==> config.mk <==
export PLATFORM = ihp-sg13g2
export DESIGN_NAME = bgr_startup_ctrl_flat
export DESIGN_NICKNAME = d
export VERILOG_FILES = /design/src/rtl/bgr_startup_ctrl_if.sv /design/src/rtl/bgr_startup_ctrl.sv /design/src/flat_wrapper.sv
export SDC_FILE = /design/constraint.sdc
export NUM_CORES = 1
export LEC_CHECK = 0
export BUFFER_PORTS_ARGS = -buffer_cell sg13g2_buf_2
export CORE_UTILIZATION = 42
export DETAILED_ROUTE_END_ITERATION = 8
export SLEW_MARGIN = 30
export SYNTH_ARGS = -nofsm -noshare
export SYNTH_HDL_FRONTEND = slang
export SYNTH_SLANG_ARGS = --single-unit
==> constraint.sdc <==
create_clock -name clk -period 1.8 [get_ports clk]
set_input_delay 0.27 -clock clk [delete_from_list [all_inputs] [get_ports clk]]
set_output_delay 0.27 -clock clk [all_outputs]
set_load 0.02 [all_outputs]
==> src/rtl/bgr_startup_ctrl_if.sv <==
// Control/status bundle between power-management logic and the bandgap
// start-up sequencer.
//   master : drives en, ch_en, trim_target, ok_async; observes status
//   slave  : the sequencer; drives porst, trim, ready, fail, busy, retries
// ok_async comes from the analog comparators and is carried here so the
// sequencer sees one bundle per bandgap group.
interface bgr_startup_ctrl_if #(
  parameter int unsigned NCH       = 2,
  parameter int unsigned TRIM_W    = 5,
  parameter int unsigned MAX_RETRY = 3
);
  localparam int unsigned RETRY_W = (MAX_RETRY > 0) ? $clog2(MAX_RETRY + 1) : 1;

  logic                     en;
  logic [NCH-1:0]           ch_en;
  logic [NCH*TRIM_W-1:0]    trim_target;
  logic [NCH-1:0]           ok_async;
  logic [NCH-1:0]           porst;
  logic [NCH*TRIM_W-1:0]    trim;
  logic                     ready;
  logic                     fail;
  logic                     busy;
  logic [RETRY_W-1:0]       retries;

  modport master (
    output en, ch_en, trim_target, ok_async,
    input  porst, trim, ready, fail, busy, retries
  );

  modport slave (
    input  en, ch_en, trim_target, ok_async,
    output porst, trim, ready, fail, busy, retries
  );
endinterface

==> src/rtl/bgr_startup_ctrl.sv <==
// Start-up and trim sequencer for NCH bandgap reference channels.
// Kicks each enabled channel's porst device, waits for settling, checks the
// synchronised vbg-good comparators (with a bounded number of retries), then
// ramps each channel's trim code one LSB per RAMP_CYC cycles to its target.
// In DONE it supervises ok and re-kicks after DROP_CYC consecutive low cycles.
// Ports:
//   clk, rst_n : clock, asynchronous active-low reset
//   bus        : slave side of bgr_startup_ctrl_if
//                in : en, ch_en, trim_target, ok_async
//                out: porst, trim, ready, fail, busy, retries (all registered)
module bgr_startup_ctrl #(
  parameter int unsigned NCH        = 2,
  parameter int unsigned TRIM_W     = 5,
  parameter int unsigned PULSE_CYC  = 16,
  parameter int unsigned SETTLE_CYC = 1024,
  parameter int unsigned RAMP_CYC   = 8,
  parameter int unsigned MAX_RETRY  = 3,
  parameter int unsigned DROP_CYC   = 4
) (
  input logic               clk,
  input logic               rst_n,
  bgr_startup_ctrl_if.slave bus
);

  localparam int unsigned TW      = NCH * TRIM_W;
  localparam int unsigned RETRY_W = (MAX_RETRY > 0) ? $clog2(MAX_RETRY + 1) : 1;

  // One shared down/up counter serves the pulse, settle, ramp tick and drop
  // windows; they never overlap in time.
  localparam int unsigned MAX_A   = (PULSE_CYC > SETTLE_CYC) ? PULSE_CYC : SETTLE_CYC;
  localparam int unsigned MAX_B   = (RAMP_CYC > DROP_CYC) ? RAMP_CYC : DROP_CYC;
  localparam int unsigned CNT_MAX = (MAX_A > MAX_B) ? MAX_A : MAX_B;
  localparam int unsigned CNT_W   = (CNT_MAX > 1) ? $clog2(CNT_MAX + 1) : 1;

  localparam logic [CNT_W-1:0]   PULSE_LD  = CNT_W'(PULSE_CYC - 1);
  localparam logic [CNT_W-1:0]   SETTLE_LD = CNT_W'(SETTLE_CYC - 1);
  localparam logic [CNT_W-1:0]   RAMP_LD   = CNT_W'(RAMP_CYC - 1);
  localparam logic [CNT_W-1:0]   DROP_LAST = CNT_W'(DROP_CYC - 1);
  localparam logic [RETRY_W-1:0] RETRY_LIM = RETRY_W'(MAX_RETRY);

  typedef enum logic [2:0] {
    S_IDLE,
    S_KICK,
    S_SETTLE,
    S_CHECK,
    S_RAMP,
    S_DONE,
    S_FAIL
  } state_e;

  state_e             state_q, state_d;
  logic [CNT_W-1:0]   cnt_q, cnt_d;
  logic [RETRY_W-1:0] retries_q, retries_d;
  logic [NCH-1:0]     en_q, en_d;
  logic [NCH-1:0]     porst_q, porst_d;
  logic [TW-1:0]      trim_q, trim_d;
  logic               ready_q, ready_d;
  logic               fail_q, fail_d;
  logic               busy_q, busy_d;
  logic [NCH-1:0]     ok_meta_q, ok_s_q;

  logic [TW-1:0]      trim_step_c;
  logic               match_c;
  logic               ok_all_c;
  logic               ok_drop_c;

  // Good means every enabled channel's synchronised comparator is high.
  assign ok_all_c  = ((ok_s_q & en_q) == en_q);
  assign ok_drop_c = |(~ok_s_q & en_q);

  // Per-channel one-LSB step toward the live target; never wraps since a
  // code only moves when it is strictly below or above its target.
  always_comb begin
    trim_step_c = trim_q;
    match_c     = 1'b1;
    for (int i = 0; i < NCH; i++) begin
      if (en_q[i]) begin
        if (trim_q[i*TRIM_W +: TRIM_W] < bus.trim_target[i*TRIM_W +: TRIM_W]) begin
          trim_step_c[i*TRIM_W +: TRIM_W] = trim_q[i*TRIM_W +: TRIM_W] + TRIM_W'(1);
          match_c = 1'b0;
        end else if (trim_q[i*TRIM_W +: TRIM_W] > bus.trim_target[i*TRIM_W +: TRIM_W]) begin
          trim_step_c[i*TRIM_W +: TRIM_W] = trim_q[i*TRIM_W +: TRIM_W] - TRIM_W'(1);
          match_c = 1'b0;
        end
      end
    end
  end

  // Next-state and next-output logic.
  always_comb begin
    state_d   = state_q;
    cnt_d     = cnt_q;
    retries_d = retries_q;
    en_d      = en_q;
    porst_d   = '0;
    trim_d    = trim_q;
    ready_d   = 1'b0;
    fail_d    = 1'b0;

    if (!bus.en) begin
      // Disable beats everything; trim codes are deliberately kept.
      state_d   = S_IDLE;
      retries_d = '0;
      cnt_d     = '0;
    end else begin
      unique case (state_q)
        S_IDLE: begin
          if (bus.ch_en != '0) begin
            en_d      = bus.ch_en;
            porst_d   = bus.ch_en;
            retries_d = '0;
            cnt_d     = PULSE_LD;
            state_d   = S_KICK;
          end
        end

        S_KICK: begin
          if (cnt_q == '0) begin
            cnt_d   = SETTLE_LD;
            state_d = S_SETTLE;
          end else begin
            cnt_d   = cnt_q - CNT_W'(1);
            porst_d = en_q;
          end
        end

        S_SETTLE: begin
          if (cnt_q == '0) begin
            state_d = S_CHECK;
          end else begin
            cnt_d = cnt_q - CNT_W'(1);
          end
        end

        S_CHECK: begin
          if (ok_all_c) begin
            cnt_d   = RAMP_LD;
            state_d = S_RAMP;
          end else if (retries_q == RETRY_LIM) begin
            fail_d  = 1'b1;
            state_d = S_FAIL;
          end else begin
            retries_d = retries_q + RETRY_W'(1);
            porst_d   = en_q;
            cnt_d     = PULSE_LD;
            state_d   = S_KICK;
          end
        end

        S_RAMP: begin
          // Completion is judged on the applied code, so DONE follows the
          // final step by one cycle.
          if (match_c) begin
            ready_d = 1'b1;
            cnt_d   = '0;
            state_d = S_DONE;
          end else if (cnt_q == '0) begin
            trim_d = trim_step_c;
            cnt_d  = RAMP_LD;
          end else begin
            cnt_d = cnt_q - CNT_W'(1);
          end
        end

        S_DONE: begin
          // cnt_q counts consecutive cycles with an enabled ok low.
          ready_d = 1'b1;
          if (ok_drop_c && (cnt_q == DROP_LAST)) begin
            ready_d   = 1'b0;
            retries_d = '0;
            porst_d   = en_q;
            cnt_d     = PULSE_LD;
            state_d   = S_KICK;
          end else if (!match_c) begin
            ready_d = 1'b0;
            cnt_d   = RAMP_LD;
            state_d = S_RAMP;
          end else if (ok_drop_c) begin
            cnt_d = cnt_q + CNT_W'(1);
          end else begin
            cnt_d = '0;
          end
        end

        S_FAIL: begin
          fail_d = 1'b1;
        end

        default: begin
          state_d = S_IDLE;
        end
      endcase
    end

    busy_d = (state_d != S_IDLE) && (state_d != S_DONE) && (state_d != S_FAIL);
  end

  // State, output registers and ok synchroniser.
  always_ff @(posedge clk or negedge rst_n) begin
    if (!rst_n) begin
      ok_meta_q <= '0;
      ok_s_q    <= '0;
      state_q   <= S_IDLE;
      cnt_q     <= '0;
      retries_q <= '0;
      en_q      <= '0;
      porst_q   <= '0;
      trim_q    <= '0;
      ready_q   <= 1'b0;
      fail_q    <= 1'b0;
      busy_q    <= 1'b0;
    end else begin
      ok_meta_q <= bus.ok_async;
      ok_s_q    <= ok_meta_q;
      state_q   <= state_d;
      cnt_q     <= cnt_d;
      retries_q <= retries_d;
      en_q      <= en_d;
      porst_q   <= porst_d;
      trim_q    <= trim_d;
      ready_q   <= ready_d;
      fail_q    <= fail_d;
      busy_q    <= busy_d;
    end
  end

  assign bus.porst   = porst_q;
  assign bus.trim    = trim_q;
  assign bus.ready   = ready_q;
  assign bus.fail    = fail_q;
  assign bus.busy    = busy_q;
  assign bus.retries = retries_q;

endmodule

==> src/flat_wrapper.sv <==
// flat-port wrapper written by rule: the top's interface ports become plain ports
module bgr_startup_ctrl_flat 
#(
  parameter int unsigned NCH        = 2,
  parameter int unsigned TRIM_W     = 5,
  parameter int unsigned PULSE_CYC  = 16,
  parameter int unsigned SETTLE_CYC = 1024,
  parameter int unsigned RAMP_CYC   = 8,
  parameter int unsigned MAX_RETRY  = 3,
  parameter int unsigned DROP_CYC   = 4
)
  (clk, rst_n, bus_en, bus_ch_en, bus_trim_target, bus_ok_async, bus_porst, bus_trim, bus_ready, bus_fail, bus_busy, bus_retries);
  bgr_startup_ctrl_if #(.NCH(NCH), .TRIM_W(TRIM_W), .MAX_RETRY(MAX_RETRY)) bus_i ();
  input logic clk;
  input logic rst_n;
  input wire logic [$bits(bus_i.en)-1:0] bus_en;
  input wire logic [$bits(bus_i.ch_en)-1:0] bus_ch_en;
  input wire logic [$bits(bus_i.trim_target)-1:0] bus_trim_target;
  input wire logic [$bits(bus_i.ok_async)-1:0] bus_ok_async;
  output wire logic [$bits(bus_i.porst)-1:0] bus_porst;
  output wire logic [$bits(bus_i.trim)-1:0] bus_trim;
  output wire logic [$bits(bus_i.ready)-1:0] bus_ready;
  output wire logic [$bits(bus_i.fail)-1:0] bus_fail;
  output wire logic [$bits(bus_i.busy)-1:0] bus_busy;
  output wire logic [$bits(bus_i.retries)-1:0] bus_retries;
  assign bus_i.en = bus_en;
  assign bus_i.ch_en = bus_ch_en;
  assign bus_i.trim_target = bus_trim_target;
  assign bus_i.ok_async = bus_ok_async;
  assign bus_porst = bus_i.porst;
  assign bus_trim = bus_i.trim;
  assign bus_ready = bus_i.ready;
  assign bus_fail = bus_i.fail;
  assign bus_busy = bus_i.busy;
  assign bus_retries = bus_i.retries;
  bgr_startup_ctrl #(.NCH(NCH), .TRIM_W(TRIM_W), .PULSE_CYC(PULSE_CYC), .SETTLE_CYC(SETTLE_CYC), .RAMP_CYC(RAMP_CYC), .MAX_RETRY(MAX_RETRY), .DROP_CYC(DROP_CYC)) u_core (.clk(clk), .rst_n(rst_n), .bus(bus_i));
endmodule
Yosys cells after proc, flatten, opt, wreduce, memory -nomap -nowiden
Cells that the tools add are included.
{"block": "word_totals", "reg_bits": 37}
{"block": "op_classes", "addsub": 7, "magnitude_cmp": 4, "eq_ne": 19, "mux": 53, "bitwise": 4, "reduce_logical": 15}
{"operator": "$mux W11", "count": 11}
{"operator": "$pmux W11 S6", "count": 1}
{"operator": "$mux W3", "count": 9}
{"operator": "$mux W2", "count": 11}
{"operator": "$pmux W3 S7", "count": 1}
{"operator": "$mux W5", "count": 4}
{"operator": "$ne A3 B3 Y1 const B", "count": 5}
{"operator": "$mux W1", "count": 12}
{"operator": "$reduce_and A6 Y1", "count": 2}
{"operator": "$add A11 B1 Y11 const B", "count": 1}
{"operator": "$eq A11 B2 Y1 const B", "count": 1}
{"operator": "$logic_not A11 Y1", "count": 1}
{"operator": "$sub A11 B1 Y11 const B", "count": 1}
{"operator": "$add A5 B1 Y5 const B", "count": 2}
{"operator": "$gt A5 B5 Y1", "count": 2}
{"operator": "$lt A5 B5 Y1", "count": 2}
{"operator": "$sub A5 B1 Y5 const B", "count": 2}
{"operator": "$eq A3 B3 Y1 const B", "count": 3}
{"operator": "$pmux W2 S4", "count": 1}
{"operator": "$ne A7 B1 Y1 const B", "count": 1}
{"operator": "$eq A3 B2 Y1 const B", "count": 2}
{"operator": "$ne A3 B2 Y1 const B", "count": 2}
{"operator": "$pmux W2 S3", "count": 1}
{"operator": "$reduce_bool A2 Y1", "count": 3}
{"operator": "17 further kinds", "count": 21}

Logic depth before layout (Yosys ltp)
Gate-level depths: netlist of the first run.
{"block": "depth", "ltp_word": 14, "ltp_mapped": 10, "depth_no_buf": 7}

Worst setup path before layout of the first run
OpenSTA, ideal clock, no wires.
{"block": "synth_timing", "path_kind": "reg-to-reg", "from": "register u_core.trim_q[1] (netlist: u_core.bus.trim[1])", "to": "register u_core.cnt_q[8]", "setup_ps": 128, "arrival_ps": 1318, "t_required_ps": 1672, "path_slack_ps": 354, "path_stages_with_launch": 10, "n_path_buf": 2, "synth_period_minus_slack_ps": 1446, "path_cell_list": "dfrbpq_1 buf_2 xnor2_1 nand3_1 o21ai_1 and3_1 buf_4 nand4_1 a21o_1 o21ai_1"}
{"block": "synth_between", "elab_chain_cells": 11, "elab_cells_between_ends": 13}
{"item": "from (decl)", "line_no": "bgr_startup_ctrl.sv:56", "rtl": "logic [TW-1:0] trim_q, trim_d;"}
{"item": "from (signal assigned)", "line_no": "bgr_startup_ctrl.sv:220", "rtl": "trim_q <= trim_d;"}
{"item": "$gt A5 B5 Y1", "line_no": "bgr_startup_ctrl.sv:81", "rtl": "end else if (trim_q[i*TRIM_W +: TRIM_W] > bus.trim_target[i*TRIM_W +: TRIM_W]) begin"}
{"item": "$mux W1", "line_no": "bgr_startup_ctrl.sv:81"}
{"item": "$mux W1 *", "line_no": "bgr_startup_ctrl.sv:78", "rtl": "if (trim_q[i*TRIM_W +: TRIM_W] < bus.trim_target[i*TRIM_W +: TRIM_W]) begin"}
{"item": "$mux W1 *", "line_no": "bgr_startup_ctrl.sv:77", "rtl": "if (en_q[i]) begin"}
{"item": "$mux W1", "line_no": "bgr_startup_ctrl.sv:81"}
{"item": "$mux W1", "line_no": "bgr_startup_ctrl.sv:78"}
{"item": "$mux W1 *", "line_no": "bgr_startup_ctrl.sv:77"}
{"item": "$mux W11", "line_no": "bgr_startup_ctrl.sv:174", "rtl": "end else if (!match_c) begin"}
{"item": "$mux W11", "line_no": "bgr_startup_ctrl.sv:168", "rtl": "if (ok_drop_c && (cnt_q == DROP_LAST)) begin"}
{"item": "$pmux W11 S6 *", "line_no": "bgr_startup_ctrl.sv:106", "rtl": "unique case (state_q)"}
{"item": "$mux W11 *", "line_no": "bgr_startup_ctrl.sv:100", "rtl": "if (!bus.en) begin"}
{"item": "to (signal assigned)", "line_no": "bgr_startup_ctrl.sv:216", "rtl": "cnt_q <= cnt_d;"}
{"item": "to (decl)", "line_no": "bgr_startup_ctrl.sv:52", "rtl": "logic [CNT_W-1:0] cnt_q, cnt_d;"}
Mark *: on every way between the ends. The rest lies on a longest branch, timed or not.
A chain may end at the register's enable or synchronous reset.

Worst setup path in the final report of the first run
{"block": "layout_timing", "from": "register u_core.cnt_q[0]", "to": "register u_core.busy_q (netlist: u_core.bus.busy)"}
{"block": "layout_between", "elab_chain_cells": 8, "elab_cells_between_ends": 13}
{"item": "$eq A11 B2 Y1", "line_no": "bgr_startup_ctrl.sv:168"}
{"item": "$logic_and A1 B1 Y1", "line_no": "bgr_startup_ctrl.sv:168"}
{"item": "$mux W3", "line_no": "bgr_startup_ctrl.sv:168"}
{"item": "$pmux W3 S7 *", "line_no": "bgr_startup_ctrl.sv:106"}
{"item": "$mux W3 *", "line_no": "bgr_startup_ctrl.sv:100"}
{"item": "$ne A3 B3 Y1 / $reduce_bool A3 Y1 (equally long branches)", "line_no": "bgr_startup_ctrl.sv:195", "rtl": "busy_d = (state_d != S_IDLE) && (state_d != S_DONE) && (state_d != S_FAIL);"}
{"item": "$logic_and A1 B1 Y1", "line_no": "bgr_startup_ctrl.sv:195"}
{"item": "$logic_and A1 B1 Y1 *", "line_no": "bgr_startup_ctrl.sv:195"}
{"item": "net u_core.busy_d", "line_no": "bgr_startup_ctrl.sv:59", "rtl": "logic busy_q, busy_d;"}
{"item": "to (signal assigned)", "line_no": "bgr_startup_ctrl.sv:223", "rtl": "busy_q <= busy_d;"}
{"item": "to (decl)", "line_no": "bgr_startup_ctrl.sv:59"}
Mark *: on every way through the listed nets, which the timed path passes. The rest lies on a longest branch.

==> impl_metrics.csv, run 1 <==
group,metric,value,unit
outcome,outcome,"completed",
final_layout,fin_cells,435,
route,wirelength,10.1,mm
setup_path,cp-end-kind,"register",
die,num_io_pins,34,
final_layout,n_fill_cell,728,
hold_path,min_path_type,"in2reg",
route,drt_iter0_drc,157,
timing,max_slew_margin,84.8,%
setup_path,required,1910,ps
route,wire_per_inst,23.1,um
power,p_switching,584,uW
yosys,yosysUniqueCellTypes,34,
timing,drv_slew,0,
timing,fin_worst_skew,5.62,ps
setup_path,cp.arrival,1730,ps
power,p_leak,0.385,uW
power,power_density,387,mW/mm^2
route,wl_metal4,266,um
die,coreArea,0.0116,mm^2
timing,post-route-min-period,1620,ps
die,die-area,0.0211,mm^2
yosys,yosysWarningCount,1,
clock_network,clk_pin_slew_worst_paths,40,ps
power,power_frac_comb,25.8,%
route,wl_metal3,4.61,mm
die,tap_cells,0,
yosys,syn_avg_cell_area,13.9,um^2
placed_design,io_buffers,33,
setup_path,path_cells,"nor4_2 -> buf_1 -> nand3_1 -> nand2_1 -> o21ai_1 -> a221oi_1 -> a21o_1 -> a21oi_1",
timing,rsz0062_at_grt,"false",
hold_path,worstHoldStart,"bus_ok_async[0]",
power,vdd.ir_drop.worst,3.39,mV
power,swShare,26.6,%
die,start_util,44.0,%
timing,holdWs,120,ps
setup_path,critical_path_class,"reg2reg",
final_layout,drive_gt1_share,12.2,%
grt,grt_pass1_vias,2823,
clock_network,clockBufferDepth,2,
timing,worst_pin_slew,381,ps
yosys,ys_seq_elements,37,
route,ant_nets,0,
grt,grt_max_degree,9,
final_layout,final_nets,451,
clock_network,numCtsBuffers,9,
setup_path,r2r-start,"u_core.cnt_q[0]",
grt,grt_pass1_wl,16.7,mm
die,die_y,145,um
timing,fmax,0.618,GHz
placed_design,gp_congestion,0.493,
yosys,synth_nets,384,
final_layout,fin_area,0.00568,mm^2
power,clkPwrFrac,17.5,%
clock_network,cts_hold_buf,0,
placed_design,dpl.hpwl,7.90,mm
route,firstDrtPassIters,4,
final_layout,mostFrequentLayoutCells,"dfrbpq_1, buf_2, buf_1",
grt,antenna_found_initial,0,
final_layout,seqCellArea,0.00181,mm^2
timing,fin_setup_tns,0,ps
final_layout,multi_input_area,0.00301,mm^2
route,drc,0,
timing,min_period_over_period,89.9,%
yosys,synth_cells,367,
placed_design,placed_area,0.00552,mm^2
clock_network,cts_sinks,37,
power,internal_power,1610,uW
final_layout,area_growth,11.5,%
die,die_x,145,um
grt,track_usage,6.72,%
grt,overflow,0,
final_layout,insertedDiodeCount,0,
clock_network,cts_max_level,3,
placed_design,dp_cells,423,
setup_path,cp-start-kind,"register",
yosys,syn_area,0.00509,mm^2
flow_run,max_cap_viol_count,0,
setup_path,slowest_delay,310,ps
route,vias,2865,
final_layout,final_common_cell,"dfrbpq_1",
die,rows,28,
clock_network,cts_tree,"built",
timing,drv_fanout,0,
power,seq_power_share,56.6,%
yosys,seq_area_frac_synth,35.6,%
route,wl_metal2,5.17,mm
clock_network,clk-insertion-delay-late,230,ps
route,drt-vias-per-instance,6.59,
timing,finalHoldViolCount,0,
setup_path,critPathLaunch,"u_core.cnt_q[0]",
setup_path,crit_fanout,5,
setup_path,critPathSlowestCell,"a221oi_1",
timing,setup_violations,0,
clock_network,root_buffer,"buf_4",
what timing repair did:
action	4_1_cts	5_1_grt
endpoints found under the hold margin	0	0
endpoints found under the setup margin	0	1
setup buffers	0	0
resized for setup	0	1
per-layer routing:
metal	share of wire [%]	global-route usage, %	vias up
Metal5	0.080	0	-
Metal4	2.6	0.0652	2
Metal3	46	10.8	61
Metal2	51	16.8	1324
Metal1	-	-	1478
worst max-delay path, delay by kind of cell (launching register included):
family                 cells  cell delay (ps)
AND/OR/NAND/NOR            3              520
AO/OA/AOI/OAI              4              640
flip-flops                 1              190
buffers and inverters      1              150
final timing paths:
kind                                    endpoint  slack, ps  cells after the start
max in group asynchronous  u_core.bus.retries[0]       1050                      3
hold / removal               u_core.ok_meta_q[0]        120                      1
setup / recovery                 u_core.bus.busy        180                      8
setup reg to reg                 u_core.bus.busy        180                      8
min in group asynchronous     u_core.bus.trim[3]        260                      1
hold reg to reg                 u_core.ok_s_q[0]        190                      0
through the flow:
stage | util, % | power (uW) | setup slack, ps
3_5_place_dp | 47.7 | 1810 | 113
2_1_floorplan | - | 1650 | 354
6_report | 49.0 | 2190 | 182
4_1_cts | 49.0 | 2210 | 173
3_3_place_gp | 47.7 | 1810 | 147
5_1_grt | 49.0 | 2320 | 23.7
cells in the mapped netlist:
cell type	n	share of area, %
buf_4	2	0.57
nor3_1	10	1.8
buf_2	4	0.71
buf_1	9	1.3
or4_1	2	0.57
and3_1	5	1.2
a221oi_1	12	3.4
nor4_1	5	1.1
o21ai_1	33	5.9
buf_8	1	0.46
nor2_2	2	0.43
nand4_1	16	3.4
nand2_1	29	4.1
nand3_1	28	5.0
and4_1	4	1.1
mux2_1	8	2.9
nor4_2	2	0.86
a21o_1	10	2.5
nor2_1	20	2.9
nor2b_1	18	3.2
xnor2_1	12	3.4
inv_1	22	2.4
nand3b_1	2	0.50
dfrbpq_1	37	36
a21oi_1	23	4.1
or4_2	1	0.32
or2_1	3	0.53
nor2b_2	1	0.25
nand2b_1	13	2.3
a22oi_1	7	1.5
or3_1	6	1.5
and2_1	13	2.3
xor2_1	6	1.7
and2_2	1	0.21
power groups by stage:
stage | clock (uW) | combinational, uW | sequential (uW)
finish | 385 | 567 | 1240
global route | 434 | 632 | 1250
CTS | 404 | 559 | 1240
detailed placement | 0 | 556 | 1260
global placement | 0 | 550 | 1260
floorplan | 0 | 393 | 1260
cell type report:
class / instances / area share (%)
timing repair buffer: 72 / 10.4
clock buffer: 9 / 2.30
multi-input combinational: 292 / 53.0
sequential: 37 / 31.9
inverter: 22 / 2.11
clock inverter: 3 / 0.288
sequential cells by signal, indices dropped and copies added (netlist names):
name and cells:
u_core.bus.fail 1, u_core.bus.busy 1, u_core.ok_meta_q 2, u_core.state_q 3
u_core.bus.retries 2, u_core.ok_s_q 2, u_core.bus.porst 2, u_core.bus.trim 10
u_core.en_q 2, u_core.bus.ready 1, u_core.cnt_q 11
kinds of logic after synthesis:
kind of cell / after synthesis / share of synthesized area, %
simple gates: 181 / 33.6
compound gates: 85 / 17.4
buf+inv: 38 / 5.38
flops: 37 / 35.6
xor+xnor: 18 / 5.13
mux: 8 / 2.85
Note: power is estimated with default switching activity, not from simulation.
==> run 2: changes to the inputs <==
--- a/config.mk
+++ b/config.mk
@@ -10,2 +10,3 @@
 export DETAILED_ROUTE_END_ITERATION = 8
+export REMOVE_ABC_BUFFERS = 1
 export SLEW_MARGIN = 30
==> constraint.sdc (replaced) <==
create_clock -name clk -period 1.8 [get_ports clk]
set_input_delay 0.36 -clock clk [delete_from_list [all_inputs] [get_ports clk]]
set_output_delay 0.36 -clock clk [all_outputs]
set_load 0.02 [all_outputs]
==> impl_metrics.csv, run 2 (synthesis results as in run 1) <==
group,metric,value,unit
die,tap_cells,0,
final_layout,insertedDiodeCount,0,
placed_design,gp_congestion,0.491,
outcome,outcome,"completed",
route,wl_metal2,4.94,mm
clock_network,cts_tree,"built",
timing,rsz0062_at_grt,"false",
setup_path,r2r_cells,7,
hold_path,whs_endpoint,"u_core.ok_s_q[0]",
setup_path,r2r-start,"u_core.bus.trim[2]",
final_layout,fin_area,0.00568,mm^2
placed_design,dp_slack,26.7,ps
final_layout,regMostFlops,"u_core.cnt_q",
timing,fmax,0.632,GHz
route,drt-vias-per-instance,6.50,
clock_network,cts_hold_buf,0,
route,firstDrtPassIters,4,
timing,setup_violations,0,
die,rows,28,
route,vias,2833,
die,num_io_pins,34,
timing,worst_pin_slew,370,ps
grt,grt_pass1_vias,2834,
route,wl_metal4,384,um
die,start_util,44.0,%
timing,drv_fanout,0,
setup_path,required,1910,ps
clock_network,cts_resized,0,
final_layout,mostFrequentLayoutCells,"buf_1, dfrbpq_1, buf_2",
power,vdd.ir_drop.worst,4.70,mV
placed_design,dpl.hpwl,7.95,mm
timing,drv_slew,0,
timing,post-route-min-period,1580,ps
die,die_x,145,um
final_layout,final_nets,452,
die,coreArea,0.0116,mm^2
route,wire_per_inst,22.9,um
grt,track_usage,6.66,%
setup_path,cp-end-kind,"register",
clock_network,cts_sinks,37,
clock_network,clk-insertion-delay-late,230,ps
clock_network,cts_max_level,3,
timing,setup_ws,219,ps
setup_path,crit_fanout,8,
timing,holdWs,192,ps
clock_network,root_buffer,"buf_4",
final_layout,n_fill_cell,690,
timing,max_slew_margin,85.3,%
grt,overflow,0,
final_layout,final_common_cell,"buf_1",
final_layout,area_growth,11.5,%
route,wl_metal3,4.65,mm
grt,antenna_found_initial,0,
timing,min_period_over_period,87.8,%
power,p_leak,0.393,uW
die,die_y,145,um
final_layout,largest_reg_flops,11,
route,wirelength,9.98,mm
placed_design,io_buffers,33,
hold_path,holdPathStages,0,
flow_run,max_cap_viol_count,0,
power,power_density,384,mW/mm^2
timing,fin_setup_tns,0,ps
setup_path,rrSetupSlack,220,ps
placed_design,placed_area,0.00552,mm^2
clock_network,clk_pin_slew_worst_paths,40,ps
hold_path,min_path_type,"reg2reg",
grt,grt_pass1_wl,16.6,mm
setup_path,cp-start-kind,"register",
route,drt_iter0_drc,253,
die,die-area,0.0211,mm^2
hold_path,worstHoldStart,"u_core.ok_meta_q[0]",
setup_path,regToRegEndpoint,"u_core.cnt_q[4]",
route,ant_nets,0,
setup_path,critical_path_class,"reg2reg",
timing,finalHoldViolCount,0,
setup_path,cp.arrival,1690,ps
grt,grt_max_degree,9,
timing,fin_worst_skew,5.57,ps
clock_network,numCtsBuffers,9,
clock_network,clockBufferDepth,2,
route,drc,0,
final_layout,drive_gt1_share,11.7,%
run 2: critical path: stages, from the launching register on:
cell      delay, ps
dfrbpq_1        260
xnor2_1         160
nand3_1         160
o21ai_1         200
and3_1          270
nand3_1         170
o21ai_1         130
mux2_1          120
run 2: final cells by class:
class / instances / area (um^2) / share of cell area (%)
multi-input combinational: 292 / 3000 / 52.9
sequential: 37 / 1810 / 31.9
timing repair buffer: 73 / 593 / 10.5
clock buffer: 9 / 131 / 2.30
inverter: 22 / 120 / 2.11
clock inverter: 3 / 16.3 / 0.288
run 2: how the worst max path moves through the flow:
stage,from,end,cells after the start
after global routing,u_core.cnt_q[4],u_core.bus.trim[9],8
after floorplan,bus_trim_target[4],u_core.cnt_q[4],7
after detailed placement,bus_trim_target[9],u_core.cnt_q[4],8
after CTS,u_core.cnt_q[4],u_core.bus.trim[9],8
after global placement,bus_trim_target[9],u_core.cnt_q[5],8
final,u_core.bus.trim[2],u_core.cnt_q[4],7
run 2: repair_timing:
| item | CTS | global route |
|---|---|---|
| setup buffers | 0 | 1 |
| hold endpoints to repair | 0 | 0 |
| endpoints found under the setup margin | 0 | 1 |
run 2: metal layers:
metal,vias up,part of all wire [%],global-route usage [%]
Metal1,1477,-,-
Metal2,1273,49,16.3
Metal3,81,47,10.9
Metal4,2,3.8,0
Metal5,-,0.12,0
run 2: metrics by stage:
| stage | std cells | utilization (%) | power (uW) |
|---|---|---|---|
| 2_1_floorplan | 351 | - | 1620 |
| 3_3_place_gp | 423 | 47.7 | 1800 |
| 3_5_place_dp | 423 | 47.7 | 1800 |
| 4_1_cts | 435 | 48.9 | 2180 |
| 5_1_grt | 436 | 49.0 | 2290 |
| 6_report | 436 | 49.0 | 2180 |
run 2: report_power, final:
part           internal (uW)  switching (uW)
Combinational            218             331
Sequential              1200            54.8
Clock                    188             188
Total                   1610             574
==> run 3: changes to the inputs <==
BUFFER_PORTS_ARGS = -buffer_cell sg13g2_buf_1   (was -buffer_cell sg13g2_buf_2)
==> impl_metrics.csv, run 3 (synthesis results as in run 1) <==
group,metric,value,unit
die,tap_cells,0,
route,wirelength,10.1,mm
route,drt-vias-per-instance,6.47,
placed_design,gp_congestion,0.492,
setup_path,required,1910,ps
final_layout,fin_area,0.00562,mm^2
timing,fmax,0.626,GHz
setup_path,critical_path_class,"reg2reg",
setup_path,regToRegEndpoint,"u_core.bus.trim[3]",
final_layout,insertedDiodeCount,0,
flow_run,max_cap_viol_count,0,
grt,track_usage,6.78,%
final_layout,area_growth,10.3,%
setup_path,cp.arrival,1710,ps
setup_path,crit_buf_inv,1,
die,die_x,145,um
route,vias,2815,
setup_path,path_cells,"nor4_2 -> and2_2 -> nand4_1 -> nor2_2 -> buf_1 -> nand2_1 -> mux2_1 -> xnor2_1",
setup_path,path_delay_family,"simple AND/OR/NAND/NOR gates",
clock_network,cts_sinks,37,
final_layout,mostFrequentLayoutCells,"buf_1, dfrbpq_1, o21ai_1",
route,drc,0,
die,die_y,145,um
route,firstDrtPassIters,4,
timing,worst_pin_slew,306,ps
setup_path,slowest_delay,250,ps
power,power_density,390,mW/mm^2
setup_path,critPathSlowestCell,"nor4_2",
grt,grt_pass1_vias,2844,
hold_path,whs_endpoint,"u_core.ok_s_q[0]",
grt,antenna_found_initial,0,
placed_design,dp_cells,421,
power,p_leak,0.390,uW
clock_network,cts_max_level,3,
timing,drv_fanout,0,
setup_path,rrSetupSlack,200,ps
placed_design,dpl.hpwl,7.91,mm
final_layout,drive_gt1_share,4.37,%
clock_network,clk_pin_slew_worst_paths,40,ps
power,vdd.ir_drop.worst,3.58,mV
route,ant_nets,0,
outcome,outcome,"completed",
final_layout,largest_reg_flops,11,
grt,grt_max_degree,9,
placed_design,io_buffers,33,
power,internal_power,1600,uW
power,swShare,26.7,%
route,wire_per_inst,23.3,um
power,seq_power_share,57.4,%
hold_path,worstHoldStart,"u_core.ok_meta_q[0]",
grt,grt_pass1_wl,16.9,mm
timing,fin_setup_tns,0,ps
final_layout,regMostFlops,"u_core.cnt_q",
power,power,2190,uW
timing,setup_violations,0,
timing,drv_slew,0,
power,power_frac_comb,25.2,%
setup_path,crit_fanout,6,
clock_network,numCtsBuffers,9,
hold_path,holdPathStages,0,
setup_path,cp-end-kind,"register",
timing,max_slew_margin,87.8,%
die,start_util,44.0,%
grt,overflow,0,
hold_path,min_path_type,"reg2reg",
timing,post-route-min-period,1600,ps
die,die-area,0.0211,mm^2
timing,min_period_over_period,88.8,%
final_layout,final_common_cell,"buf_1",
clock_network,root_buffer,"buf_4",
die,rows,28,
power,clkPwrFrac,17.4,%
clock_network,clk-insertion-delay-late,230,ps
power,p_switching,586,uW
timing,finalHoldViolCount,0,
clock_network,clockBufferDepth,2,
die,coreArea,0.0116,mm^2
clock_network,cts_tree,"built",
setup_path,r2r_cells,8,
final_layout,final_nets,451,
timing,fin_worst_skew,6.82,ps
route,drt_iter0_drc,253,
setup_path,r2r-start,"u_core.cnt_q[5]",
timing,rsz0062_at_grt,"false",
setup_path,cp-start-kind,"register",
final_layout,fin_cells,435,
setup_path,worstSetupPathDepth,8,
die,num_io_pins,34,
clock_network,cts_hold_buf,0,
placed_design,placed_area,0.00545,mm^2
==> run 3: cell count changes in the layout (fill, tap and decap cells not counted) <==
cell / change
nor3_1: -1
buf_2: -33
buf_1: +32
nor3_2: +1
==> run 3: worst reg2reg max path, stage by stage (launching register included) <==
cell,delay [ps]
dfrbpq_1,230
nor4_2,250
and2_2,200
nand4_1,190
nor2_2,190
buf_1,150
nand2_1,60
mux2_1,120
xnor2_1,90
==> run 3: cell type report <==
type	instances	area (um^2)
fillers	712	5970
multi-input cells	292	3010
flip-flops and latches	37	1810
repair buffers	72	526
clock buffers	9	131
inverters	22	120
clock inverters	3	16.3
==> run 3: layer usage <==
metal | global-route usage, % | wire length, um
Metal2 | 17.4 | 5310
Metal3 | 10.5 | 4550
Metal4 | 0.0435 | 268
Metal5 | 0 | 0
==> run 3: worst max-delay path by stage <==
stage	start	to
CTS	u_core.cnt_q[8]	u_core.bus.trim[3]
global placement	bus_trim_target[9]	u_core.cnt_q[5]
global route	u_core.state_q[2]	u_core.bus.trim[9]
floorplan	bus_trim_target[4]	u_core.cnt_q[4]
detailed placement	bus_trim_target[9]	u_core.cnt_q[10]
finish	u_core.cnt_q[5]	u_core.bus.trim[3]
==> run 3: what timing repair did <==
action	in CTS	in global routing
setup endpoints to repair	0	2
setup buffers	0	2
resized for setup	0	1
hold endpoints to repair	0	0
==> run 3: through the flow <==
stage                     util, %  setup WS (ps)  hold slack, ps
after floorplan                 -            243             184
after global placement       47.0            102             185
after detailed placement     47.0           51.7             186
after CTS                    48.3            166             194
after global routing         48.5           28.0             177
final                        48.5            202             196
==> run 3: power groups by stage <==
stage	clock network (uW)	logic, uW	registers, uW
after global placement	0	526	1270
after global routing	424	617	1260
after floorplan	0	337	1280
final	381	552	1260
after CTS	392	536	1250
after detailed placement	0	533	1270
